$ cat src/rtl/common_cntdn3_pkg.sv
// common_cntdn3_pkg: shared constants and state encoding for the common_* counter blocks.
package common_cntdn3_pkg;

    localparam int CNT_W = 3;

    typedef enum logic [1:0] {
        ST_IDLE = 2'b00,
        ST_RUN  = 2'b01,
        ST_DONE = 2'b10
    } cnt_state_e;

endpackage

$ cat src/rtl/common_rtlrom_decr3.sv
// common_rtlrom_decr3: 3-bit decrement as a case-table ROM; b flags the borrow out of zero.
module common_rtlrom_decr3 (
    input  logic [2:0] d,
    output logic [2:0] q,
    output logic       b
);
    logic [3:0] rom;

    always_comb begin
        case (d)
            3'd0:    rom = 4'b1_111;
            3'd1:    rom = 4'b0_000;
            3'd2:    rom = 4'b0_001;
            3'd3:    rom = 4'b0_010;
            3'd4:    rom = 4'b0_011;
            3'd5:    rom = 4'b0_100;
            3'd6:    rom = 4'b0_101;
            default: rom = 4'b0_110;
        endcase
    end

    assign b = rom[3];
    assign q = rom[2:0];
endmodule

$ cat src/rtl/common_cntdn3.sv
// common_cntdn3: loadable 3-bit down-counter FSM with pause, abort and optional auto-reload.
module common_cntdn3
    import common_cntdn3_pkg::*;
#(
    parameter bit AUTO_RELOAD = 1'b0
) (
    input  logic             clk,
    input  logic             resetn,
    input  logic             start_valid,
    output logic             start_ready,
    input  logic [CNT_W-1:0] start_value,
    input  logic             pause,
    input  logic             abort,
    output logic [CNT_W-1:0] count,
    output logic             busy,
    output logic             done
);
    cnt_state_e       state_q, state_d;
    logic [CNT_W-1:0] count_q, count_d, reload_q, reload_d, dec;
    logic             borrow, load;

    common_rtlrom_decr3 u_decr (.d(count_q), .q(dec), .b(borrow));

    assign start_ready = (state_q == ST_IDLE) & ~abort;
    assign load        = start_valid & start_ready;
    assign count       = count_q;
    assign busy        = state_q != ST_IDLE;
    assign done        = state_q == ST_DONE;

    // Abort outranks everything; a borrow ends the run at 0 instead of wrapping to 7.
    always_comb begin
        state_d  = state_q;
        count_d  = count_q;
        reload_d = reload_q;
        if (abort) begin
            state_d = ST_IDLE;
            count_d = '0;
        end else if (load) begin
            state_d  = ST_RUN;
            count_d  = start_value;
            reload_d = start_value;
        end else if (state_q == ST_RUN && !pause) begin
            state_d = borrow ? ST_DONE : ST_RUN;
            count_d = borrow ? '0 : dec;
        end else if (state_q == ST_DONE) begin
            state_d = AUTO_RELOAD ? ST_RUN : ST_IDLE;
            count_d = AUTO_RELOAD ? reload_q : '0;
        end
    end

    always_ff @(posedge clk or negedge resetn) begin
        if (!resetn) begin
            state_q  <= ST_IDLE;
            count_q  <= '0;
            reload_q <= '0;
        end else begin
            state_q  <= state_d;
            count_q  <= count_d;
            reload_q <= reload_d;
        end
    end
endmodule
$ cat config.mk
export PLATFORM = ihp-sg13g2
export DESIGN_NAME = common_cntdn3
export DESIGN_NICKNAME = d
export VERILOG_FILES = /design/src/rtl/common_cntdn3_pkg.sv /design/src/rtl/common_rtlrom_decr3.sv /design/src/rtl/common_cntdn3.sv
export SDC_FILE = /design/constraint.sdc
export NUM_CORES = 1
export LEC_CHECK = 0
export BUFFER_PORTS_ARGS = -buffer_cell sg13g2_buf_2
export CORE_AREA = 24 24 87 90
export CTS_CLUSTER_SIZE = 5
export DETAILED_ROUTE_END_ITERATION = 6
export DIE_AREA = 0 0 111 114
export REMOVE_ABC_BUFFERS = 1
export SKIP_CTS_REPAIR_TIMING = 1
export SYNTH_ARGS = -nofsm -noshare
export SYNTH_HDL_FRONTEND = slang
export SYNTH_SLANG_ARGS = --single-unit
export TNS_END_PERCENT = 100
$ cat constraint.sdc
create_clock -name clk -period 1.3 [get_ports clk]
set_input_delay 0.065 -clock clk [delete_from_list [all_inputs] [get_ports clk]]
set_output_delay 0.065 -clock clk [all_outputs]
set_load 0.02 [all_outputs]
# --- After elaboration in Yosys (flattened, before gate mapping) ---
# Index checks and enable logic that the tools add are counted.
# W data, S select, Z words.
op_classes:
  bitwise_logic: 3
  reduce_logical: 6
  n_mux: 11
  n_eq_ne: 8
op_table:
  columns: ["operator", "count"]
  rows:
  - ["$pmux W4 S7", 1]
  - ["$mux W3", 5]
  - ["$mux W2", 5]
  - ["$eq A3 B3 Y1 const B", 3]
  - ["$eq A3 B2 Y1 const B", 2]
  - ["$reduce_bool A4 Y1", 1]
  - ["$eq A3 B1 Y1 const B", 1]
  - ["$logic_not A3 Y1", 1]
  - ["$and A1 B1 Y1", 2]
  - ["$eq A2 B1 Y1 const B", 1]
  - ["$eq A2 B2 Y1 const B", 1]
  - ["$logic_not A2 Y1", 1]
  - ["$reduce_bool A2 Y1", 1]
  - ["$logic_and A1 B1 Y1", 1]
  - ["$logic_not A1 Y1", 1]
  - ["$not A1 Y1", 1]
totals:
  register_bits: 5
  word_cells: 30
  inputBits: 8
  out_inout_bits: 6

# --- Logic depth before layout (Yosys ltp) ---
# Gate-level depths: netlist of the first run.
logic_depth:
  depth_word: 6
  ltp_mapped: 4
  depth_no_buf: 4

# --- Hierarchy ---
# Synthesis of the first run repeated with hierarchy kept, for this count alone.
hier_totals:
  hier_cells: 39
  hier_area_um2: 587.9
by_module_without_submodules:
  columns: ["module", "area_each_um2", "cells_each", "instances", "seq_area_each_um2"]
  rows:
  - ["common_cntdn3", 533.4, 34, 1, 244.9]
  - ["common_rtlrom_decr3", 54.4, 5, 1, 0.0]

# --- Worst setup path before layout of the first run ---
# Ideal clock, no wire load.
synth_path:
  path_kind: "register to register"
  from: "reg state_q[1]"
  to: "reg count_q[2], in the netlist count[2]"
  setup_slack_ns: 0.587
  setup_time_ns: 0.122
  arrival_ns: 0.591
  required_ns: 1.178
  stages_incl_launch_ff: 5
  n_path_buf: 0
  period_less_slack_ns: 0.713
  path_cell_list: "dfrbpq_1 o21ai_1 a21oi_2 o21ai_1 o21ai_1"
synth_between:
  elab_chain_len: 5
  word_cells_on_any_way: 10
  classes_between: "eq/ne (2); mux (3); bitwise (2); reduce/logical (3)"
synth_rtl:
  columns: ["element", "line", "rtl"]
  rows:
  - ["from (decl)", "common_cntdn3.sv:18", "cnt_state_e state_q, state_d;"]
  - ["from (signal assigned)", "common_cntdn3.sv:57", "state_q <= state_d;"]
  - ["$eq A2 B1 Y1 / $logic_not A2 Y1 (equally long branches)", "common_cntdn3.sv:42, common_cntdn3.sv:24", null]
  - ["$logic_and A1 B1 Y1 / $and A1 B1 Y1 (equally long branches)", "common_cntdn3.sv:42, common_cntdn3.sv:24", null]
  - ["$mux W3 / $and A1 B1 Y1 (equally long branches)", "common_cntdn3.sv:42, common_cntdn3.sv:25", null]
  - ["$mux W3", "common_cntdn3.sv:38", "end else if (load) begin"]
  - ["$mux W3", "common_cntdn3.sv:35", "if (abort) begin"]
  - ["to (signal assigned)", "common_cntdn3.sv:58", "count_q <= count_d;"]
  - ["to (decl)", "common_cntdn3.sv:19", "logic [CNT_W-1:0] count_q, count_d, reload_q, reload_d, dec;"]
# Parallel ways exist; a longest one is shown, timed or not.
# A chain may end at the register's enable or synchronous reset.

# --- Final worst setup path of the first run ---
layout_path:
  from: "reg state_q[1]"
  to: "reg count_q[1], in the netlist count[1]"
# The elaborated chain is that of the path after synthesis.

==> summary.md, run 1 <==
| Metric | Value |
|---|---|
| Placeable Area | 3803 sq um |
| Startpoint types | flip-flop |
| GRT overflow | 0 |
| CTS Buffer Depth | 2 |
| Max-fanout violation count | 0 |
| Routed length on Metal3 | 759 um |
| Outcome | finished, final reports clean |
| Post-synthesis xor/xnor area fraction | 0% |
| Hold WC Path Type | in -> reg |
| Multi-input gate area | 275.8 sq um |
| # rows | 16 |
| Worst Skew | roughly 0.036 ps |
| Most common cell after layout, fill and taps aside | buf_2 |
| Pleak | between 150 and 200 nW |
| Top sig layer | Metal4 |
| Power Density | 679.2 nW/um^2 |
| TritonCTS Buffers | 3 |
| Crit share post-route | 65.74% |
| Number of DRC markers in iteration 0 | 46 |
| Post-synthesis compound-gate area fraction | 19.53% |
| DR WL/cell | 24.11 um |
| Synthesized area | 547.9 sq um |
| Worst EP required | around 1300 ps |
| Syn Area/Cell | approximately 15 sq um |
| Slew @ Worst Pin | roughly 180 ps |
| Post-route ant nets | 0 |
| Critical Path Max Stage Delay | 190 ps |
| Clock power share | 17.6% |
| Total track usage | 1.643% |
| Initial antenna violation count | 0 |
| DR pass1 iterations | 4 |
| Post-DP HPWL | 1.147 mm |
| Post-Route WL | approximately 1.3 mm |
| Largest net degree at the start of global routing | 8 |
| Arr. time, crit path | 870 ps |
| Tap Count | 0 |
| Nets | 64 |
| Netlist cell types | 18 |
| Metal4 routed WL | 17 um |
| Sink Count | 5 |
| Sequential Power Share | 55.3% |
| Vias per cell | 5.545 |
| Number of fill cells in the layout | 300 |
| Vias in the first global route | approximately 330 |
| Routability cong. | 0.4938 |
| CTS tree | done |
| Diodes inserted | 0 |
| Pins Over Slew Limit | 0 |
| Area share of and/or/nand/nor cells after synthesis | 30.80% |
| Critical Path Slowest Stage Cell | dfrbpq_1 |
| F_max | 1170 MHz |
| Die span in x | approximately 110 um |
| Setup Viol. Count Final | 0 |
| Internal | 0.0003466 W |
| Max Cap Viol | 0 |
| Register area | 244.9 sq um |
| CP cell instances | buf_1 -> or3_1 -> a21oi_2 -> a21oi_1 -> o21ai_1 |
| Critical Path Sink Type | flip-flop |
| Comb pwr share | roughly 27% |
| Routed via count | 305 |
| Final Critical Period | 854.7 ps |
| Switching Share | 27.65% |
| Io pins | 14 |
| WL Metal2 | about 550 um |
| PortBufs | 13 |
| Mapped Cells | 37 |
| Die height | 114 um |
| CTS HTree Levels | 1 |
| Relative max-transition margin | 92.79% |
| Mux contribution to synthesized area | 0% |
| CTS root buffer | buf_2 |
| Hold Vio Cnt, Final | 0 |
| Layout cell share with drive strength beyond 1 | 36.36% |
| Yosys reg bits | 5 |
| RSZ-0062 raised after global routing | false |
| Most frequent cells in the layout | 16 x buf_2, 7 x o21ai_1, 6 x inv_1 |
| Die ar. | between 10000 and 15000 sq um |
| Register area share after synthesis | 44.71% |
| Kind of critical path | reg -> reg |
| Ys Warns | 1 |
| Largest family of logic cells by synthesized area | simple AND/OR/NAND/NOR gates |
| DRC errors left | 0 |
| Clock Latency Late Sink | 140 ps |
| CTS clk-pin slew, worst paths | 30 ps |
| Post-route setup TNS | 0 ps |
| Starting Density | 14.41% |
| First-pass GRT wire length | 2.044 mm |
| Worst-path fanout max | 7 |
| Tot Pwr | 0.0004794 W |
| Synth-to-layout area growth | 28.81% |
| Max VDD drop | 0.9727 mV |
| Sw power | 0.0001326 W |
==> sequential cells by signal, summed over array words and instances, names as in the netlist <==
register and flops:
count 3, state_q 2
==> layout make-up <==
type | instances | area share, %
Multi-Input combinational cell | 27 | 39.07
Sequential cell | 5 | 34.70
Timing Repair Buffer | 14 | 17.74
Clock buffer | 3 | 3.856
Inverter | 5 | 3.856
Clock inverter | 1 | 0.7712
==> layer usage <==
| metal | up-vias | track usage (%) |
|---|---|---|
| Metal4 | 0 | 0 |
| Metal3 | 9 | 3.012 |
| Metal5 | - | 0 |
| Metal2 | 131 | 3.625 |
| Metal1 | 165 | - |
==> critical path, delay by kind of cell (launching register included) <==
kind	cells	cell delay [ps]
and+or+nand+nor	1	160
buffers and inverters	1	140
DFF	1	190
AOI/OAI and AO/OA	3	240
==> cell usage after synthesis <==
cell,count,area share [%]
inv_1,5,5.0
o21ai_1,7,12
a21oi_1,2,3.3
nor3_2,1,3.0
nand2b_1,2,3.3
a21oi_2,1,2.6
nor4_2,1,4.0
nor3_1,1,1.7
nand2_1,2,2.6
or2_1,1,1.7
dfrbpq_1,5,45
nor2_1,2,2.6
nor4_1,1,2.0
and2_1,1,1.7
nand2b_2,1,2.6
a22oi_1,1,2.0
nor2b_1,2,3.3
or3_1,1,2.3
==> logic make-up (layout without fill, tap and decap cells) <==
| kind of cell | after synthesis | count (layout) |
|---|---|---|
| DFF | 5 | 5 |
| and+or+nand+nor | 16 | 16 |
| buffers and inverters | 5 | 23 |
| AOI/OAI and AO/OA | 11 | 11 |
==> path summary, 6_finish.rpt <==
kind	from	to	slack (ps)	cells past startpoint
worst max-delay path	state_q[1]	count[1]	450	5
worst min-delay path	start_value[0]	count[0]	90	3
worst min register to register	state_q[1]	state_q[1]	300	2
min in group asynchronous	resetn	state_q[0]	130	1
max in group asynchronous	resetn	count[1]	1150	1
worst max register to register	state_q[1]	count[1]	450	5
==> per-stage QoR <==
step                      hold slack (ps)  util, %  cell area [sq um]  instances  worst slack [ps]
final                               90.04    18.56              705.8         55             445.3
after detailed placement            236.1    17.70              673.1         51             461.4
after global placement              235.8    17.70              673.1         51             463.4
after CTS                           84.54    18.56              705.8         55             447.2
after global routing                86.11    18.56              705.8         55             384.0
after floorplan                     160.6        -              547.9         37             587.4
==> power by group through the flow <==
stage	sequential, W	clock, W	combinational, W
final	0.000265	0.0000845	0.000130
after global routing	0.000270	0.0000918	0.000143
after CTS	0.000266	0.0000867	0.000131
after detailed placement	0.000269	0	0.000130
after global placement	0.000267	0	0.000127
after floorplan	0.000276	0	0.0000671
Power figures use the tool's default switching activity.
==> run 2, diff against run 1 <==
==> constraint.sdc (replaced) <==
create_clock -name clk -period 0.8 [get_ports clk]
set_input_delay 0.04 -clock clk [delete_from_list [all_inputs] [get_ports clk]]
set_output_delay 0.04 -clock clk [all_outputs]
set_load 0.02 [all_outputs]
==> run 2 against run 1 <==
  * Clock power is 75% higher
  * Maximum frequency is 15% higher
  * Flip-flop and latch count stayed put
  * Non-clock buffer count is 3 higher
  * Register-to-register slack worse by 390 ps
  * Core utilization is 0.81 points higher
  * Via count is 0.98% higher
  * Clock skew is 3.8 ps higher
  * Design area is 4.4% higher
  * Sequential power is 62% higher
  * Largest power group unchanged
  * Highest routed layer unchanged
==> summary.md, run 2 (synthesis results as in run 1) <==
| Metric | Value |
|---|---|
| Outcome | finished, final reports clean |
| Max-fanout violation count | 0 (unchanged) |
| Die span in x | 111 um (unchanged) |
| Slew @ Worst Pin | 186.6 ps (+5.664 ps) |
| Layout cell share with drive strength beyond 1 | 41.38% (+5.0 points) |
| DR pass1 iterations | 3 (-1) |
| CTS Buffer Depth | 2 (unchanged) |
| Post-route setup TNS | 0 ps (unchanged) |
| F_max | 1344 MHz (+15%) |
| Switching Share | 28.52% (+0.87 points) |
| Max VDD drop | 4.010 mV (+310%) |
| Clock Latency Late Sink | 150 ps (about the same) |
| Comb pwr share | 30.2% (+3.2 points) |
| Pleak | 190.7 nW (-0.29%) |
| GRT overflow | 0 (unchanged) |
| CTS tree | done |
| PortBufs | 13 (unchanged) |
| DRC errors left | 0 (unchanged) |
| Sink Count | 5 (unchanged) |
| Nets | 67 (+4.7%) |
| CTS root buffer | buf_2 |
| Arr. time, crit path | 770 ps (-100 ps) |
| Worst Skew | 3.808 ps (+3.772 ps) |
| CTS clk-pin slew, worst paths | 40 ps (about the same) |
| Sw power | 0.0002354 W (+78%) |
| Placeable Area | 3803 sq um (unchanged) |
| Routed via count | 308 (+0.98%) |
| First-pass GRT wire length | 2.188 mm (+7.0%) |
| Critical Path Sink Type | flip-flop |
| Power Density | 1120 nW/um^2 (+65%) |
| Worst EP required | 820 ps (-490 ps) |
| Die height | 114 um (unchanged) |
| Most frequent cells in the layout | 17 x buf_2, 7 x o21ai_1, 6 x inv_1 |
| Vias per cell | 5.310 (-4.2%) |
| Routability cong. | 0.4947 (+0.18%) |
| Hold Slack | 51.91 ps (-38.14 ps) |
| Post-Route WL | 1.440 mm (+8.6%) |
| Post-route ant nets | 0 (unchanged) |
| TritonCTS Buffers | 3 (unchanged) |
| Hold Vio Cnt, Final | 0 (unchanged) |
| Relative max-transition margin | 92.56% (-0.23 points) |
| Startpoint types | flip-flop |
| Number of DRC markers in iteration 0 | 24 (-48%) |
| Internal | 0.0005896 W (+70%) |
| Crit share post-route | 92.98% (+27 points) |
| Pins Over Slew Limit | 0 (unchanged) |
| Post-DP HPWL | 1.175 mm (+2.4%) |
| Hold WC Path Type | in -> reg |
| Initial antenna violation count | 0 (unchanged) |
| Diodes inserted | 0 (unchanged) |
| Kind of critical path | reg -> reg |
| Max Cap Viol | 0 (unchanged) |
| DR WL/cell | 24.83 um (+3.0%) |
| Clock power share | 17.9% (+0.3 points) |
| Starting Density | 14.41% (unchanged) |
| Largest net degree at the start of global routing | 9 (+1) |
| Critical Path Max Stage Delay | 220 ps (+30 ps) |
| Final Critical Period | 743.9 ps (-110.8 ps) |
| Critical Path Slowest Stage Cell | dfrbpq_2 |
| Io pins | 14 (unchanged) |
| # rows | 16 (unchanged) |
| Number of flip-flops in the largest register | 3 (unchanged) |
| Most common cell after layout, fill and taps aside | buf_2 |
| Synth-to-layout area growth | 34.44% |
| Vias in the first global route | 362 (+11%) |
| Total track usage | 1.775% (+0.13 points) |
| CTS HTree Levels | 1 (unchanged) |
| Setup Viol. Count Final | 0 (unchanged) |
| Die ar. | 12650 sq um (unchanged) |
| Tap Count | 0 (unchanged) |
| Top delay family on crit path | flip-flops |
| CP cell instances | or3_1 -> a21oi_2 -> nor2b_1 -> o21ai_1 |
| Sequential Power Share | 51.9% (-3.4 points) |
| Worst-path fanout max | 6 (-1) |
| Worst path bufs/invs | 0 (-1) |
-- run 2: cell types whose count changed in the layout (fill, tap and decap cells not counted) --
cell	previous run	this run
nor2_2	0	1
dfrbpq_2	0	2
buf_1	1	3
buf_2	16	17
nor2_1	2	1
dfrbpq_1	5	3
-- run 2: final cells by class --
cell class | count | area, sq um
clock inverter | 1 | 5.443
sequential | 5 | 248.6
fill | 294 | 3066
inverter | 5 | 27.22
timing repair buffer | 17 | 148.8
clock buffer | 3 | 27.22
multi-input combinational | 27 | 279.4
-- run 2: worst min-delay path, cell delays in order --
cell and delay (ps):
buf_2 60, nand2_1 30, o21ai_1 40
-- run 2: path summary, 6_finish.rpt --
path | from | end | slack [ps] | cells after the start
min in group asynchronous | resetn | count[2] | 110 | 1
max | state_q[0] | count[0] | 60 | 4
max reg2reg | state_q[0] | count[0] | 60 | 4
max in group asynchronous | resetn | count[1] | 670 | 1
min reg2reg | count[1] | count[1] | 320 | 2
min | start_value[0] | count[0] | 50 | 3
-- run 2: layer usage --
| metal | wire (um) | track usage (%) | up-vias | part of all wire (%) |
|---|---|---|---|---|
| Metal4 | 6 | 0 | 0 | 0.42 |
| Metal2 | 535 | 2.622 | 135 | 37 |
| Metal3 | 898 | 4.206 | 2 | 62 |
| Metal1 | - | - | 171 | - |
| Metal5 | 0 | 0 | - | 0 |
-- run 2: metrics by stage --
| stage | std cells | instance area [sq um] | total power (W) | util, % | worst slack, ps |
|---|---|---|---|---|---|
| CTS | 57 | 720.3 | 0.0008135 | 18.94 | 18.09 |
| floorplan | 37 | 547.9 | 0.0005575 | - | 87.36 |
| global route | 58 | 736.6 | 0.0008824 | 19.37 | -2.922 |
| global placement | 53 | 687.7 | 0.0006579 | 18.08 | 52.11 |
| detailed placement | 53 | 687.7 | 0.0006610 | 18.08 | 32.50 |
| finish | 58 | 736.6 | 0.0008252 | 19.37 | 56.13 |
-- run 2: power groups by stage --
stage	registers [W]	logic, W	clock network, W
final	0.000428	0.000249	0.000148
after global routing	0.000434	0.000278	0.000171
after CTS	0.000422	0.000237	0.000155
after detailed placement	0.000426	0.000235	0
after global placement	0.000424	0.000234	0
after floorplan	0.000448	0.000109	0
==> run 3, diff against run 2 <==
--- a/config.mk
+++ b/config.mk
@@ -10,9 +10,11 @@
 export CTS_CLUSTER_SIZE = 5
 export DETAILED_ROUTE_END_ITERATION = 6
 export DIE_AREA = 0 0 111 114
+export PLACE_DENSITY = 0.38
 export REMOVE_ABC_BUFFERS = 1
 export SKIP_CTS_REPAIR_TIMING = 1
 export SYNTH_ARGS = -nofsm -noshare
 export SYNTH_HDL_FRONTEND = slang
+export SYNTH_HIERARCHICAL = 1
 export SYNTH_SLANG_ARGS = --single-unit
 export TNS_END_PERCENT = 100
==> constraint.sdc (replaced) <==
create_clock -name clk -period 0.8 [get_ports clk]
set_input_delay 0.24 -clock clk [delete_from_list [all_inputs] [get_ports clk]]
set_output_delay 0.24 -clock clk [all_outputs]
set_load 0.02 [all_outputs]
==> run 3 against run 2 <==
  * The run now ends with setup timing unresolved
  * Count of clock-buffer cells in the layout unchanged
  * Power down 15%
  * Die area unchanged
  * Combinational power down 28%
  * Worst setup slack worse by 96 ps
  * Critical path type is now reg -> out
  * Largest cell class unchanged
  * Highest routed layer unchanged
==> summary.md, run 3 <==
| Metric | Value |
|---|---|
| Io pins | 14 (unchanged) |
| Sequential Power Share | 54.2% (+2.3 points) |
| Count of non-filler cells in the finished layout | 67 (+16%) |
| R2R setup slack | 30 ps (-30 ps) |
| CTS clk-pin slew, worst paths | 40 ps (about the same) |
| Final worst setup slack | -39.80 ps (-95.93 ps) |
| Routed via count | 360 (+17%) |
| Tap Count | 0 (unchanged) |
| Most common cell after layout, fill and taps aside | buf_2 |
| Internal | 0.0005410 W (-8.2%) |
| Hold Vio Cnt, Final | 0 (unchanged) |
| Post-route ant nets | 0 (unchanged) |
| Clock power share | 20.2% (+2.3 points) |
| Syn Area/Cell | 15.07 sq um (+1.8%) |
| Synth-to-layout area growth | 50.93% |
| Comb pwr share | 25.6% (-4.6 points) |
| Post-synthesis xor/xnor area fraction | 2.469% (+2.5 points) |
| Critical Path Sink Type | output pin |
| Largest net degree at the start of global routing | 9 (unchanged) |
| F_max | 1191 MHz (-11%) |
| Number of flip-flops in the largest register | 3 (unchanged) |
| Worst-path fanout max | 6 (unchanged) |
| CTS tree | done |
| Die span in x | 111 um (unchanged) |
| Final Critical Period | 839.8 ps (+95.93 ps) |
| Post-route setup TNS | -79.57 ps (-79.57 ps) |
| Post-synthesis compound-gate area fraction | 12.65% (-6.9 points) |
| Post-DP HPWL | 1.312 mm (+12%) |
| Ys Warns | 4 (+3) |
| Placeable Area | 3803 sq um (unchanged) |
| # rows | 16 (unchanged) |
| Worst EP required | 560 ps (-260 ps) |
| TritonCTS Buffers | 3 (unchanged) |
| GRT overflow | 0 (unchanged) |
| Tot Pwr | 0.0007019 W (-15%) |
| DR WL/cell | 23.51 um (-5.3%) |
| PortBufs | 13 (unchanged) |
| Initial antenna violation count | 0 (unchanged) |
| Nets | 76 (+13%) |
| Synth area leaders | dfrbpq_1 42%, nand3_1 9.3%, a21o_1 6.5%, nand2b_1 6.2%, nand4_1 5.6% |
| Die height | 114 um (unchanged) |
| Cell taking the most area after synthesis | dfrbpq_1 |
| Max Cap Viol | 0 (unchanged) |
| Switching Share | 22.90% (-5.6 points) |
| Worst Skew | 2.877 ps (-0.9304 ps) |
| Crit share post-route | 105.0% (+12 points) |
| Most frequent cells in the layout | 15 x buf_2, 8 x buf_1, 6 x nand3_1 |
| Diodes inserted | 0 (unchanged) |
| Setup Viol. Count Final | 3 (+3) |
| Startpoint types | flip-flop |
| Failing checks | setup timing |
| Synthesized area | 587.9 sq um (+7.3%) |
| Mux contribution to synthesized area | 0% (unchanged) |
| Slew @ Worst Pin | 149.2 ps (-37.33 ps) |
| Yosys reg bits | 5 (unchanged) |
| Kind of critical path | reg -> out |
| Starting Density | 15.46% (+1.0 points) |
| First-pass GRT wire length | 2.404 mm (+9.9%) |
| Total track usage | 1.898% (+0.12 points) |
| CTS HTree Levels | 1 (unchanged) |
| Netlist cell types | 17 (-1) |
| Die ar. | 12650 sq um (unchanged) |
| Power Density | 791.1 nW/um^2 (-29%) |
| CTS Buffer Depth | 2 (unchanged) |
| Number of fill cells in the layout | 294 (unchanged) |
| RSZ-0062 raised after global routing | true |
| Register area share after synthesis | 41.67% (-3.0 points) |
| Number of DRC markers in iteration 0 | 25 (+4.2%) |
| Hold WC Path Type | in -> reg |
| Sink Count | 5 (unchanged) |
| Outcome | complete, but fails checks |
| Synth cell count leaders | 6 x nand3_1, 5 x dfrbpq_1, 4 x nand2b_1 |
| Pleak | 183.0 nW (-4.0%) |
| Sw power | 0.0001607 W (-32%) |
| Vias in the first global route | 369 (+1.9%) |
| Layout cell share with drive strength beyond 1 | 38.81% (-2.6 points) |
| Cell with the most instances after synthesis | nand3_1 |
| Area share of and/or/nand/nor cells after synthesis | 40.43% (+9.6 points) |
| Max-fanout violation count | 0 (unchanged) |
| Pins Over Slew Limit | 0 (unchanged) |
| Post-placement cell count | 61 (+15%) |
| CTS root buffer | buf_2 |
| Clock Latency Late Sink | 150 ps (about the same) |
| Arr. time, crit path | 600 ps (-170 ps) |
| DR pass1 iterations | 4 (+1) |
| Dpl ws | -14.66 ps (-47.16 ps) |
| Post-Route WL | 1.575 mm (+9.4%) |
| DRC errors left | 0 (unchanged) |
| Mapped Cells | 39 (+5.4%) |
| Vias per cell | 5.373 (+1.2%) |
| Largest family of logic cells by synthesized area | simple AND/OR/NAND/NOR gates |
| Relative max-transition margin | 94.05% (+1.5 points) |
| Max VDD drop | 2.864 mV (-29%) |
| Routability cong. | 0.5181 (+4.7%) |
| Post-synth top area share | 41.67% (-3.0 points) |
| Dominant synthesized flop cell | dfrbpq_1 |
## run 3: cell count changes in the layout (fill, tap and decap cells not counted), sizes merged, moves of 3 or more
cell / delta
o21ai: -4
a21o: +3
nand4: +3
buf: +7
nand3: +6
## run 3: kinds of logic after synthesis
group                     after synthesis
and+or+nand+nor                        23
buffers and inverters                   3
AOI/OAI and AO/OA                       7
xor gates and xnor gates                1
DFF                                     5
## run 3: per-layer routing
| metal | global-route usage (%) | wire [um] | up-vias |
|---|---|---|---|
| Metal2 | 5.168 | 869 | 160 |
| Metal5 | 0 | 0 | - |
| Metal3 | 2.756 | 702 | 2 |
| Metal4 | 0 | 2 | 0 |
| Metal1 | - | - | 198 |
## run 3: worst paths after layout
path | start | cells past startpoint | end
worst max register to register | state_q[1] | 4 | count[1]
min in group asynchronous | resetn | 1 | state_q[1]
worst min register to register | state_q[0] | 2 | state_q[0]
worst min-delay path | abort | 2 | state_q[0]
worst max-delay path | state_q[1] | 2 | start_ready
max in group asynchronous | resetn | 1 | count[2]
## run 3: worst max-delay path, stage by stage (launching register included)
cell,delay (ps)
dfrbpq_2,210
nor3_2,110
buf_2,130
## run 3: through the flow
step	cell area, sq um	hold slack (ps)	utilization, %
after CTS	821.9	259.8	21.61
after detailed placement	789.3	380.6	20.75
final	887.2	259.6	23.33
after global routing	887.2	249.2	23.33
after floorplan	587.9	298.7	-
after global placement	789.3	385.6	20.75
## run 3: power groups by stage
stage	logic [W]	registers [W]	clock network, W
6_report	0.000180	0.000380	0.000142
5_1_grt	0.000196	0.000382	0.000165
4_1_cts	0.000157	0.000377	0.000143
3_5_place_dp	0.000156	0.000381	0
3_3_place_gp	0.000159	0.000381	0
2_1_floorplan	0.0000670	0.000390	0
## run 3: area by class of cell
| type | count | area, sq um | share of cell area [%] |
|---|---|---|---|
| Multi-Input combinational cell | 31 | 326.6 | 36.81 |
| Timing Repair Buffer | 24 | 261.3 | 29.45 |
| Sequential cell | 5 | 250.4 | 28.22 |
| Clock buffer | 3 | 27.22 | 3.067 |
| Inverter | 3 | 16.33 | 1.840 |
| Clock inverter | 1 | 5.443 | 0.6135 |
